**src/rtl/bp_pkg.sv**
```systemverilog
// Shared constants and types for the BTB-based branch predictor.
package bp_pkg;

  localparam logic [1:0] SNT = 2'd0;
  localparam logic [1:0] WNT = 2'd1;
  localparam logic [1:0] WT  = 2'd2;
  localparam logic [1:0] ST  = 2'd3;

  localparam int PM_STATIC  = 0;
  localparam int PM_BIMODAL = 1;

  // Reference entry layout for the default geometry (32-bit PC, 16 entries, 2-bit counter).
  localparam int BP_ADDR_W = 32;
  localparam int BP_IDX_W  = 4;
  localparam int BP_TAG_W  = BP_ADDR_W - BP_IDX_W - 2;
  localparam int BP_CNT_W  = 2;

  typedef struct packed {
    logic                 valid;
    logic [BP_TAG_W-1:0]  tag;
    logic [BP_ADDR_W-1:0] target;
    logic [BP_CNT_W-1:0]  cnt;
  } bp_entry_t;

endpackage

```
**src/rtl/branch_predictor_if.sv**
```systemverilog
// Fetch-side lookup, EX-side resolution and statistics signals of the branch predictor.
interface branch_predictor_if #(
  parameter int ADDR_W = 32,
  parameter int STAT_W = 16
);
  logic [ADDR_W-1:0] If_Pc;
  logic              Pred_Taken;
  logic [ADDR_W-1:0] Pred_Addr;
  logic              Ex_Br;
  logic [ADDR_W-1:0] Ex_Pc;
  logic              Ex_Taken;
  logic [ADDR_W-1:0] Ex_Target;
  logic              Ex_Pred_Taken;
  logic [ADDR_W-1:0] Ex_Pred_Addr;
  logic              Mispredict;
  logic [ADDR_W-1:0] Redirect_Addr;
  logic [STAT_W-1:0] Br_Count;
  logic [STAT_W-1:0] Miss_Count;

  modport master (
    output If_Pc, Ex_Br, Ex_Pc, Ex_Taken, Ex_Target, Ex_Pred_Taken, Ex_Pred_Addr,
    input  Pred_Taken, Pred_Addr, Mispredict, Redirect_Addr, Br_Count, Miss_Count
  );

  modport slave (
    input  If_Pc, Ex_Br, Ex_Pc, Ex_Taken, Ex_Target, Ex_Pred_Taken, Ex_Pred_Addr,
    output Pred_Taken, Pred_Addr, Mispredict, Redirect_Addr, Br_Count, Miss_Count
  );
endinterface

```
**src/rtl/bp_sat_counter.sv**
```systemverilog
// Saturating up/down counter with parallel load; resets to weakly not-taken.
module bp_sat_counter #(
  parameter int CNT_W = 2
) (
  input  logic             clk,
  input  logic             rst_n,
  input  logic             inc,
  input  logic             dec,
  input  logic             load,
  input  logic [CNT_W-1:0] load_val,
  output logic [CNT_W-1:0] cnt
);

  localparam logic [CNT_W-1:0] CNT_MAX = '1;
  localparam logic [CNT_W-1:0] CNT_RST = CNT_W'((1 << (CNT_W - 1)) - 1);

  logic [CNT_W-1:0] cnt_q, cnt_d;

  always_comb begin
    cnt_d = cnt_q;
    if (load)                         cnt_d = load_val;
    else if (inc && cnt_q != CNT_MAX) cnt_d = cnt_q + CNT_W'(1);
    else if (dec && cnt_q != '0)      cnt_d = cnt_q - CNT_W'(1);
  end

  always_ff @(posedge clk or negedge rst_n) begin
    if (!rst_n) cnt_q <= CNT_RST;
    else        cnt_q <= cnt_d;
  end

  assign cnt = cnt_q;

endmodule

```
**src/rtl/branch_predictor.sv**
```systemverilog
// Direct-mapped BTB with per-entry saturating counters: same-cycle prediction at IF,
// training and mispredict detection at EX, plus saturating branch/miss statistics.
module branch_predictor
  import bp_pkg::*;
#(
  parameter int ADDR_W    = 32,
  parameter int ENTRIES   = 16,
  parameter int CNT_W     = 2,
  parameter int PRED_MODE = 1,
  parameter int STAT_W    = 16
) (
  input  logic              CLK,
  input  logic              CLR_N,
  input  logic              EN,
  branch_predictor_if.slave bus
);

  localparam int IDX   = $clog2(ENTRIES);
  localparam int TAG_W = ADDR_W - IDX - 2;
  localparam bit DYN   = (PRED_MODE == PM_BIMODAL);
  localparam logic [CNT_W-1:0] CNT_WT = CNT_W'(1 << (CNT_W - 1));

  logic [ENTRIES-1:0] valid_q, valid_d;
  logic [TAG_W-1:0]   tag_q [ENTRIES];
  logic [TAG_W-1:0]   tag_d [ENTRIES];
  logic [ADDR_W-1:0]  tgt_q [ENTRIES];
  logic [ADDR_W-1:0]  tgt_d [ENTRIES];
  logic [CNT_W-1:0]   cnt   [ENTRIES];
  logic [ENTRIES-1:0] cnt_inc, cnt_dec, cnt_load;
  logic [STAT_W-1:0]  br_cnt_q, br_cnt_d, miss_cnt_q, miss_cnt_d;

  logic [IDX-1:0]   rd_idx, wr_idx;
  logic [TAG_W-1:0] rd_tag, wr_tag;
  logic             rd_hit, wr_hit, pred_taken, mispredict, upd;
  logic [1:0]       unused_pc_lsb;

  assign unused_pc_lsb = bus.If_Pc[1:0] ^ bus.Ex_Pc[1:0];

  assign rd_idx = bus.If_Pc[IDX+1:2];
  assign rd_tag = bus.If_Pc[ADDR_W-1:IDX+2];
  assign wr_idx = bus.Ex_Pc[IDX+1:2];
  assign wr_tag = bus.Ex_Pc[ADDR_W-1:IDX+2];

  // Lookup reads the registered table, so a same-cycle update is seen one cycle later.
  assign rd_hit     = valid_q[rd_idx] && (tag_q[rd_idx] == rd_tag);
  assign wr_hit     = valid_q[wr_idx] && (tag_q[wr_idx] == wr_tag);
  assign pred_taken = DYN && rd_hit && cnt[rd_idx][CNT_W-1];

  assign bus.Pred_Taken = pred_taken;
  assign bus.Pred_Addr  = pred_taken ? tgt_q[rd_idx] : bus.If_Pc + ADDR_W'(4);

  assign mispredict = bus.Ex_Br &&
                      ((bus.Ex_Taken != bus.Ex_Pred_Taken) ||
                       (bus.Ex_Taken && (bus.Ex_Target != bus.Ex_Pred_Addr)));

  assign bus.Mispredict    = mispredict;
  assign bus.Redirect_Addr = bus.Ex_Taken ? bus.Ex_Target : bus.Ex_Pc + ADDR_W'(4);
  assign bus.Br_Count      = br_cnt_q;
  assign bus.Miss_Count    = miss_cnt_q;

  assign upd = EN && bus.Ex_Br && DYN;

  // Hits train the counter; only taken misses allocate, evicting any aliased entry.
  always_comb begin
    valid_d  = valid_q;
    tag_d    = tag_q;
    tgt_d    = tgt_q;
    cnt_inc  = '0;
    cnt_dec  = '0;
    cnt_load = '0;
    if (upd) begin
      if (wr_hit) begin
        cnt_inc[wr_idx] = bus.Ex_Taken;
        cnt_dec[wr_idx] = !bus.Ex_Taken;
        if (bus.Ex_Taken) tgt_d[wr_idx] = bus.Ex_Target;
      end else if (bus.Ex_Taken) begin
        valid_d[wr_idx]  = 1'b1;
        tag_d[wr_idx]    = wr_tag;
        tgt_d[wr_idx]    = bus.Ex_Target;
        cnt_load[wr_idx] = 1'b1;
      end
    end
  end

  always_comb begin
    br_cnt_d   = br_cnt_q;
    miss_cnt_d = miss_cnt_q;
    if (EN && bus.Ex_Br) begin
      if (br_cnt_q != '1)                 br_cnt_d   = br_cnt_q + STAT_W'(1);
      if (mispredict && miss_cnt_q != '1) miss_cnt_d = miss_cnt_q + STAT_W'(1);
    end
  end

  always_ff @(posedge CLK or negedge CLR_N) begin
    if (!CLR_N) begin
      valid_q    <= '0;
      br_cnt_q   <= '0;
      miss_cnt_q <= '0;
      for (int i = 0; i < ENTRIES; i++) begin
        tag_q[i] <= '0;
        tgt_q[i] <= '0;
      end
    end else if (EN) begin
      valid_q    <= valid_d;
      tag_q      <= tag_d;
      tgt_q      <= tgt_d;
      br_cnt_q   <= br_cnt_d;
      miss_cnt_q <= miss_cnt_d;
    end
  end

  for (genvar g = 0; g < ENTRIES; g++) begin : g_cnt
    bp_sat_counter #(.CNT_W(CNT_W)) u_cnt (
      .clk      (CLK),
      .rst_n    (CLR_N),
      .inc      (cnt_inc[g]),
      .dec      (cnt_dec[g]),
      .load     (cnt_load[g]),
      .load_val (CNT_WT),
      .cnt      (cnt[g])
    );
  end

endmodule

```
**src/flat_wrapper.sv**
```systemverilog
// flat-port wrapper written by rule: the top's interface ports become plain ports
module branch_predictor_flat import bp_pkg::*;
#(
  parameter int ADDR_W    = 32,
  parameter int ENTRIES   = 16,
  parameter int CNT_W     = 2,
  parameter int PRED_MODE = 1,
  parameter int STAT_W    = 16
)
  (CLK, CLR_N, EN, bus_If_Pc, bus_Ex_Br, bus_Ex_Pc, bus_Ex_Taken, bus_Ex_Target, bus_Ex_Pred_Taken, bus_Ex_Pred_Addr, bus_Pred_Taken, bus_Pred_Addr, bus_Mispredict, bus_Redirect_Addr, bus_Br_Count, bus_Miss_Count);
  branch_predictor_if #(.ADDR_W(ADDR_W), .STAT_W(STAT_W)) bus_i ();
  input  logic CLK;
  input  logic CLR_N;
  input  logic EN;
  input wire logic [$bits(bus_i.If_Pc)-1:0] bus_If_Pc;
  input wire logic [$bits(bus_i.Ex_Br)-1:0] bus_Ex_Br;
  input wire logic [$bits(bus_i.Ex_Pc)-1:0] bus_Ex_Pc;
  input wire logic [$bits(bus_i.Ex_Taken)-1:0] bus_Ex_Taken;
  input wire logic [$bits(bus_i.Ex_Target)-1:0] bus_Ex_Target;
  input wire logic [$bits(bus_i.Ex_Pred_Taken)-1:0] bus_Ex_Pred_Taken;
  input wire logic [$bits(bus_i.Ex_Pred_Addr)-1:0] bus_Ex_Pred_Addr;
  output wire logic [$bits(bus_i.Pred_Taken)-1:0] bus_Pred_Taken;
  output wire logic [$bits(bus_i.Pred_Addr)-1:0] bus_Pred_Addr;
  output wire logic [$bits(bus_i.Mispredict)-1:0] bus_Mispredict;
  output wire logic [$bits(bus_i.Redirect_Addr)-1:0] bus_Redirect_Addr;
  output wire logic [$bits(bus_i.Br_Count)-1:0] bus_Br_Count;
  output wire logic [$bits(bus_i.Miss_Count)-1:0] bus_Miss_Count;
  assign bus_i.If_Pc = bus_If_Pc;
  assign bus_i.Ex_Br = bus_Ex_Br;
  assign bus_i.Ex_Pc = bus_Ex_Pc;
  assign bus_i.Ex_Taken = bus_Ex_Taken;
  assign bus_i.Ex_Target = bus_Ex_Target;
  assign bus_i.Ex_Pred_Taken = bus_Ex_Pred_Taken;
  assign bus_i.Ex_Pred_Addr = bus_Ex_Pred_Addr;
  assign bus_Pred_Taken = bus_i.Pred_Taken;
  assign bus_Pred_Addr = bus_i.Pred_Addr;
  assign bus_Mispredict = bus_i.Mispredict;
  assign bus_Redirect_Addr = bus_i.Redirect_Addr;
  assign bus_Br_Count = bus_i.Br_Count;
  assign bus_Miss_Count = bus_i.Miss_Count;
  branch_predictor #(.ADDR_W(ADDR_W), .ENTRIES(ENTRIES), .CNT_W(CNT_W), .PRED_MODE(PRED_MODE), .STAT_W(STAT_W)) u_core (.CLK(CLK), .CLR_N(CLR_N), .EN(EN), .bus(bus_i));
endmodule
```
**config.mk**
```make
export PLATFORM = asap7
export DESIGN_NAME = branch_predictor_flat
export DESIGN_NICKNAME = d
export VERILOG_FILES = /design/src/rtl/bp_pkg.sv /design/src/rtl/branch_predictor_if.sv /design/src/rtl/bp_sat_counter.sv /design/src/rtl/branch_predictor.sv /design/src/flat_wrapper.sv
export SDC_FILE = /design/constraint.sdc
export NUM_CORES = 2
export LEC_CHECK = 0
export ABC_AREA = 0
export BUFFER_PORTS_ARGS = -buffer_cell BUFx2_ASAP7_75t_R
export CAP_MARGIN = 10
export CORE_ASPECT_RATIO = 0.7
export CORE_MARGIN = 1.2
export CORE_UTILIZATION = 40
export CORNER = BC
export DETAILED_ROUTE_END_ITERATION = 7
export PLACE_DENSITY = 0.6
export SYNTH_ARGS = -nofsm -noshare
export SYNTH_HDL_FRONTEND = slang
export SYNTH_HIERARCHICAL = 1
export SYNTH_MINIMUM_KEEP_SIZE = 0
export SYNTH_SLANG_ARGS = --single-unit
```
**constraint.sdc**
```tcl
# times in ps, capacitances in fF
create_clock -name CLK -period 590 [get_ports CLK]
set_clock_uncertainty 20 [all_clocks]
set_input_delay 59 -clock CLK [delete_from_list [all_inputs] [get_ports CLK]]
set_output_delay 59 -clock CLK [all_outputs]
set_load 3 [all_outputs]
```
# After elaboration in Yosys (flattened, before gate mapping)
# Cells that the tools add are included.
[word_totals]
ff_bits = 1008
inputBits = 134
output_inout_bits = 98
elab_cells = 281
[classes]
add_sub_neg = 36
magnitude_cmp = 6
eq_ne = 22
n_mux = 81
n_bitwise = 6
reduce_logical = 79
[op_table]
columns = ["operator", "count"]
rows = [
  ["bitwise mux 512 bit", 1],
  ["bitwise mux 416 bit", 1],
  ["binary-select mux 26 bit (select 4 bit)", 2],
  ["two-way mux 32 bit", 5],
  ["two-way mux 26 bit", 5],
  ["binary-select mux 32 bit (select 4 bit)", 1],
  ["demux 32 bit (select 4 bit)", 1],
  ["two-way mux 16 bit", 7],
  ["demux 26 bit (select 4 bit)", 1],
  ["two-way mux 2 bit", 50],
  ["adder 32 x 3 -> 32 bit, second input constant", 2],
  ["equality test 26 bit", 2],
  ["nonzero test 3 bit", 16],
  ["logical AND 1 bit", 41],
  ["adder 16 x 1 -> 16 bit, second input constant", 2],
  ["adder 2 x 1 -> 2 bit, second input constant", 16],
  ["AND 16 bit", 2],
  ["inequality test 16 bit, second input constant", 2],
  ["inequality test 2 bit, second input constant", 16],
  ["inequality test 32 bit", 1],
  ["nonzero test 2 bit", 16],
  ["subtractor 2 x 1 -> 2 bit, second input constant", 16],
  ["OR 16 bit", 1],
  [">= comparator 5 bit, second input constant", 2],
  ["14 further kinds", 21],
]

# Depth between registers and ports, before layout
[logic_depth]
depth_word = 12
depth_mapped = 19

# By module
# Netlist, hierarchy kept.
[by_module_without_submodules]
columns = ["mod", "n_inst", "cells_each", "area_each_um2", "seq_area_each_um2"]
rows = [
  ["branch_predictor", 1, 6253, 872.205, 369.982],
  ["bp_sat_counter", 16, 16, 2.085, 0.758],
]

# Least setup slack after synthesis
# No wires, ideal clock.
[synth_timing]
path_kind = "input to output"
start = "input bus_If_Pc[3]"
end = "output bus_Pred_Addr[27]"
t_arrival_ps = 384.3
setup_slack_ps = 126.7
stages = 13
path_cell_list = "BUFx4f > BUFx3 > BUFx2 > AND5x1 > AND4x1 > AND4x1 > AND5x1 > AND5x1 > AND5x1 > AND2x2 > XNOR2x2 > NAND2x1 > OA21x2"
[synth_between]
elab_chain_len = 8
word_cells_on_any_way = 17
[synth_lines]
columns = ["item", "line_no", "rtl"]
rows = [
  ["from (decl)", "flat_wrapper.sv:15", "input wire logic [$bits(bus_i.If_Pc)-1:0] bus_If_Pc;"],
  ["NOT 4 -> 5 bit (not written as such)", "branch_predictor.sv:45, branch_predictor.sv:47, branch_predictor.sv:50", ""],
  ["binary-select mux 26 bit (select 4 bit)", "branch_predictor.sv:45", "assign rd_hit = valid_q[rd_idx] && (tag_q[rd_idx] == rd_tag);"],
  ["two-way mux 26 bit (not written as such) (2 in series)", "branch_predictor.sv:45", ""],
  ["equality test 26 bit", "branch_predictor.sv:45", ""],
  ["logical AND 1 bit", "branch_predictor.sv:45", ""],
  ["logical AND 1 bit", "branch_predictor.sv:47", "assign pred_taken = DYN && rd_hit && cnt[rd_idx][CNT_W-1];"],
  ["two-way mux 32 bit *", "branch_predictor.sv:50", "assign bus.Pred_Addr = pred_taken ? tgt_q[rd_idx] : bus.If_Pc + ADDR_W'(4);"],
  ["to (decl)", "flat_wrapper.sv:23", "output wire logic [$bits(bus_i.Pred_Addr)-1:0] bus_Pred_Addr;"],
]
# Mark *: on every way between the ends. The rest lies on a longest branch, timed or not. The select of a mux whose other input is x is not followed.

# Worst setup path after layout
[layout_timing]
start = "input bus_If_Pc[3]"
end = "output bus_Pred_Addr[29]"
# Same word-level chain as after synthesis.

==> impl_metrics.py <==
metrics = {
    "routing": {
        "wl_m3_um": 13820,
        "num_vias": 73000,
        "wl_m2_um": 11000,
        "ant_nets": 0,
        "dr.pass1.iters": 6,
        "drt_iter0_drc": 2155,
        "routedWlPerCell_um": 3.933,
        "wl_m4_um": 5679,
        "drc": 0,
        "drt-vias-per-instance": 9.107,
        "wirelength_um": 31530,
    },
    "outcome": {
        "status": "finished with violations",
        "violations": "slew limit, setup timing",
    },
    "synthesis": {
        "post-synth-top-area-cell": "DFFASRHQNx1",
        "ys_seq_elements": 1008,
        "ys_warn_count": 49,
        "synth_top_area_share_pct": 42.20,
        "synth.area.top_cells": "DFFASRHQNx1 (42%), AO21x1 (7.4%), OA21x2 (6.0%)",
        "synth_most_common_cell": "DFFASRHQNx1",
        "ys_seq_area_share_pct": 42.20,
        "synth_ff_type": "DFFASRHQNx1",
        "ys_types": 46,
        "syn_inst": 6509,
        "synthArstFlopShare_pct": 100.0,
        "synth_area_sq_um": 905.6,
        "synth.avg_cell_area_sq_um": 0.1391,
        "synth_common_cells": "DFFASRHQNx1 (1008), AO21x1 (767), BUFx2 (544), OA21x2 (528), NOR2x1 (519)",
    },
    "clocking": {
        "cts_tree": "built",
        "cts.sinks": 1008,
        "clockRootBuffer": "BUFx16f",
        "cts_made_buffers": 50,
        "htree_levels": 2,
        "clk_latency_ps": 82,
        "clock_path_buffers": 3,
        "clk_pin_slew_ps": 16,
    },
    "final_layout": {
        "drive_gt1_share_pct": 30.53,
        "nets": 7668,
        "final_util_pct": 44.47,
        "synthToLayoutAreaGrowth_pct": 9.968,
        "num_antenna_cells": 0,
    },
    "worst_setup_path": {
        "cp.required_ps": 511,
        "path_class": "in -> out",
        "cp_cell_sequence": "BUFx8 -> BUFx12f -> BUFx12f -> NAND2x2 -> BUFx2 -> BUFx3 -> BUFx6f -> OA222x2 -> AND2x2 -> AOI211x1 -> OR3x1 -> OA21x2 -> BUFx2",
        "path_max_fanout": 86,
        "crit-reg2reg-launch": "u_core/tag_q[226]",
        "ff2ff_path_depth": 12,
        "r2r-end": "u_core/tag_q[116]",
        "arrival_ps": 541,
        "cpPeakStageDelay_ps": 75,
        "cp-end-kind": "primary output",
        "critPathLaunch": "bus_If_Pc[3]",
        "crit_end": "bus_Pred_Addr[29]",
        "crit_slowest_cell": "OA222x2",
        "ff2ff_setup_slack_ps": 155,
        "startpoint_type": "input pin",
    },
    "power": {
        "p_clk_share_pct": 29.8,
        "power_frac_seq_pct": 43.5,
        "ir_drop_v": 0.004691,
        "power.total_mw": 7.559,
        "netSwitchingFraction_pct": 31.29,
        "power_switching_mw": 2.365,
        "p_int_mw": 5.193,
        "p_per_area_nw_per_um2": 7590,
        "pwr-share-comb_pct": 26.7,
        "power.leakage_nw": 534.5,
    },
    "global_routing": {
        "grt_overflow": 0,
        "grt_max_degree": 109,
        "grt_pass1_wl_um": 42920,
        "grt_pass1_vias": 60040,
        "grt.total_usage_pct": 14.40,
    },
    "place": {
        "gp_congestion": 0.6246,
        "buffer_ports.inserted": 231,
        "place_hpwl_um": 20380,
    },
    "floorplanning": {
        "core_sq_um": 2239,
        "pin_count": 232,
        "fp.dieH_um": 42.21,
        "fp.dieW_um": 59.27,
        "start_util_pct": 40.44,
        "dieArea_sq_um": 2502,
        "num_rows": 146,
    },
    "sta": {
        "setup_viol": 12,
        "setup_tns_ps": -186.0,
        "period_share_pct": 105.0,
        "hold_viol_final": 0,
        "fmax_mhz": 1614,
        "holdWs_ps": 5.801,
        "slew_headroom_pct": -8.945,
        "tightestPinTransition_ps": 348.6,
        "min_period_ps": 619.5,
        "postLayoutSetupSlackWorst_ps": -29.51,
        "finalMaxSlewViolations": 27,
    },
    "flow_run": {
        "drv_cap": 0,
    },
    "min_path": {
        "hold_class": "in -> async",
    },
}
## cell usage in the layout, fill, tap and decap left out, drive strengths merged, types with 17 or more instances in the layout
cell and instances:
OA33 18, DFFASRHQN 1008, NAND2 453, AND4 30
AO32 23, NOR2 519, AOI211 36, OA211 369
BUF 671, OR4 35, INV 508, AND3 131
OA222 94, OR2 53, AO31 29, OR3 180
AND2 304, AO221 26, OAI21 458, OA21 528
XOR2 51, OAI22 17, AO21 767, OA22 37
TIEHI 1024, XNOR2 86
## worst min-delay path by stage
| stage | slack, ps | end | cells after the start | start |
|---|---|---|---|---|
| after floorplan | 13 | u_core/g_cnt[0].u_cnt/cnt[0] | 0 | CLR_N |
| after global placement | 17 | u_core/valid_q[14] | 1 | u_core/valid_q[14] |
| after detailed placement | 17 | u_core/valid_q[14] | 1 | u_core/valid_q[14] |
| after CTS | 0.1 | u_core/tgt_q[4] | 3 | bus_Ex_Target[4] |
| after global routing | 4 | u_core/tgt_q[104] | 3 | CLR_N |
| final | 6 | u_core/tgt_q[79] | 3 | CLR_N |
## layer usage
| metal | track usage (%) | part of all wire [%] |
|---|---|---|
| M2 | 34.96 | 35 |
| M3 | 26.29 | 44 |
| M4 | 7.212 | 18 |
| M5 | 2.774 | 3.1 |
| M6 | 0.05427 | 0.12 |
| M7 | 0.01317 | 0.0063 |
## power groups by stage
| stage | Clock [mW] | Combinational [mW] | Sequential, mW |
|---|---|---|---|
| after floorplan | 0 | 1.65 | 3.28 |
| after global placement | 0 | 1.94 | 3.34 |
| after detailed placement | 0 | 1.95 | 3.34 |
| after CTS | 2.24 | 1.98 | 3.28 |
| after global routing | 2.32 | 2.09 | 3.31 |
| final | 2.25 | 2.02 | 3.29 |
## logic make-up (layout without fill, tap and decap cells)
family / after synthesis / in the layout / synth area share (%)
AO/OA/AOI/OAI: 2466 / 2466 / 30.18
XOR/XNOR: 137 / 137 / 2.452
buffers and inverters: 1143 / 1188 / 7.963
flip-flops: 1008 / 1008 / 42.20
other: 18 / 1040 / 0.08694
AND/OR/NAND/NOR: 1737 / 1737 / 17.12
## final cells by class
| class | instances | area [sq um] |
|---|---|---|
| Clock buffer | 63 | 23.39 |
| Clock inverter | 31 | 5.016 |
| Fill cell | 11130 | 1244 |
| Inverter | 486 | 22.13 |
| Multi-Input combinational cell | 4340 | 451.1 |
| Sequential cell | 1008 | 382.1 |
| Tap cell | 440 | 12.83 |
| Tie cell | 1040 | 45.49 |
| Timing Repair Buffer | 608 | 53.79 |
## flip-flops by register name, summed over array words and instances, names as in the netlist
register / count
u_core/bus.Miss_Count: 16
u_core/tag_q: 416
u_core/tgt_q: 512
u_core/bus.Br_Count: 16
u_core/g_cnt.u_cnt/cnt: 32
u_core/valid_q: 16
## critical path: cells and delay by family
kind                   cells  cell delay [ps]
and+or+nand+nor            3               51
buffers and inverters      7              141
AOI/OAI and AO/OA          3              113
## metrics by stage
stage / cells / instance area, sq um / setup slack [ps]
3_3_place_gp: 7769 / 954.6 / 8.228
3_5_place_dp: 7769 / 954.6 / 9.376
6_report: 8016 / 995.8 / -29.51
5_1_grt: 8016 / 995.8 / -16.27
4_1_cts: 8001 / 993.0 / 0.4536
2_1_floorplan: 7531 / 950.3 / 126.7
## timing repair
action                                  in CTS  in global routing
endpoints found under the hold margin      919                  0
hold buffers                               138                  0
endpoints found under the setup margin       0                 17
resized for setup                            0                 34
setup buffers                                0                 10
No activity file was read; power rests on OpenSTA's default activity.
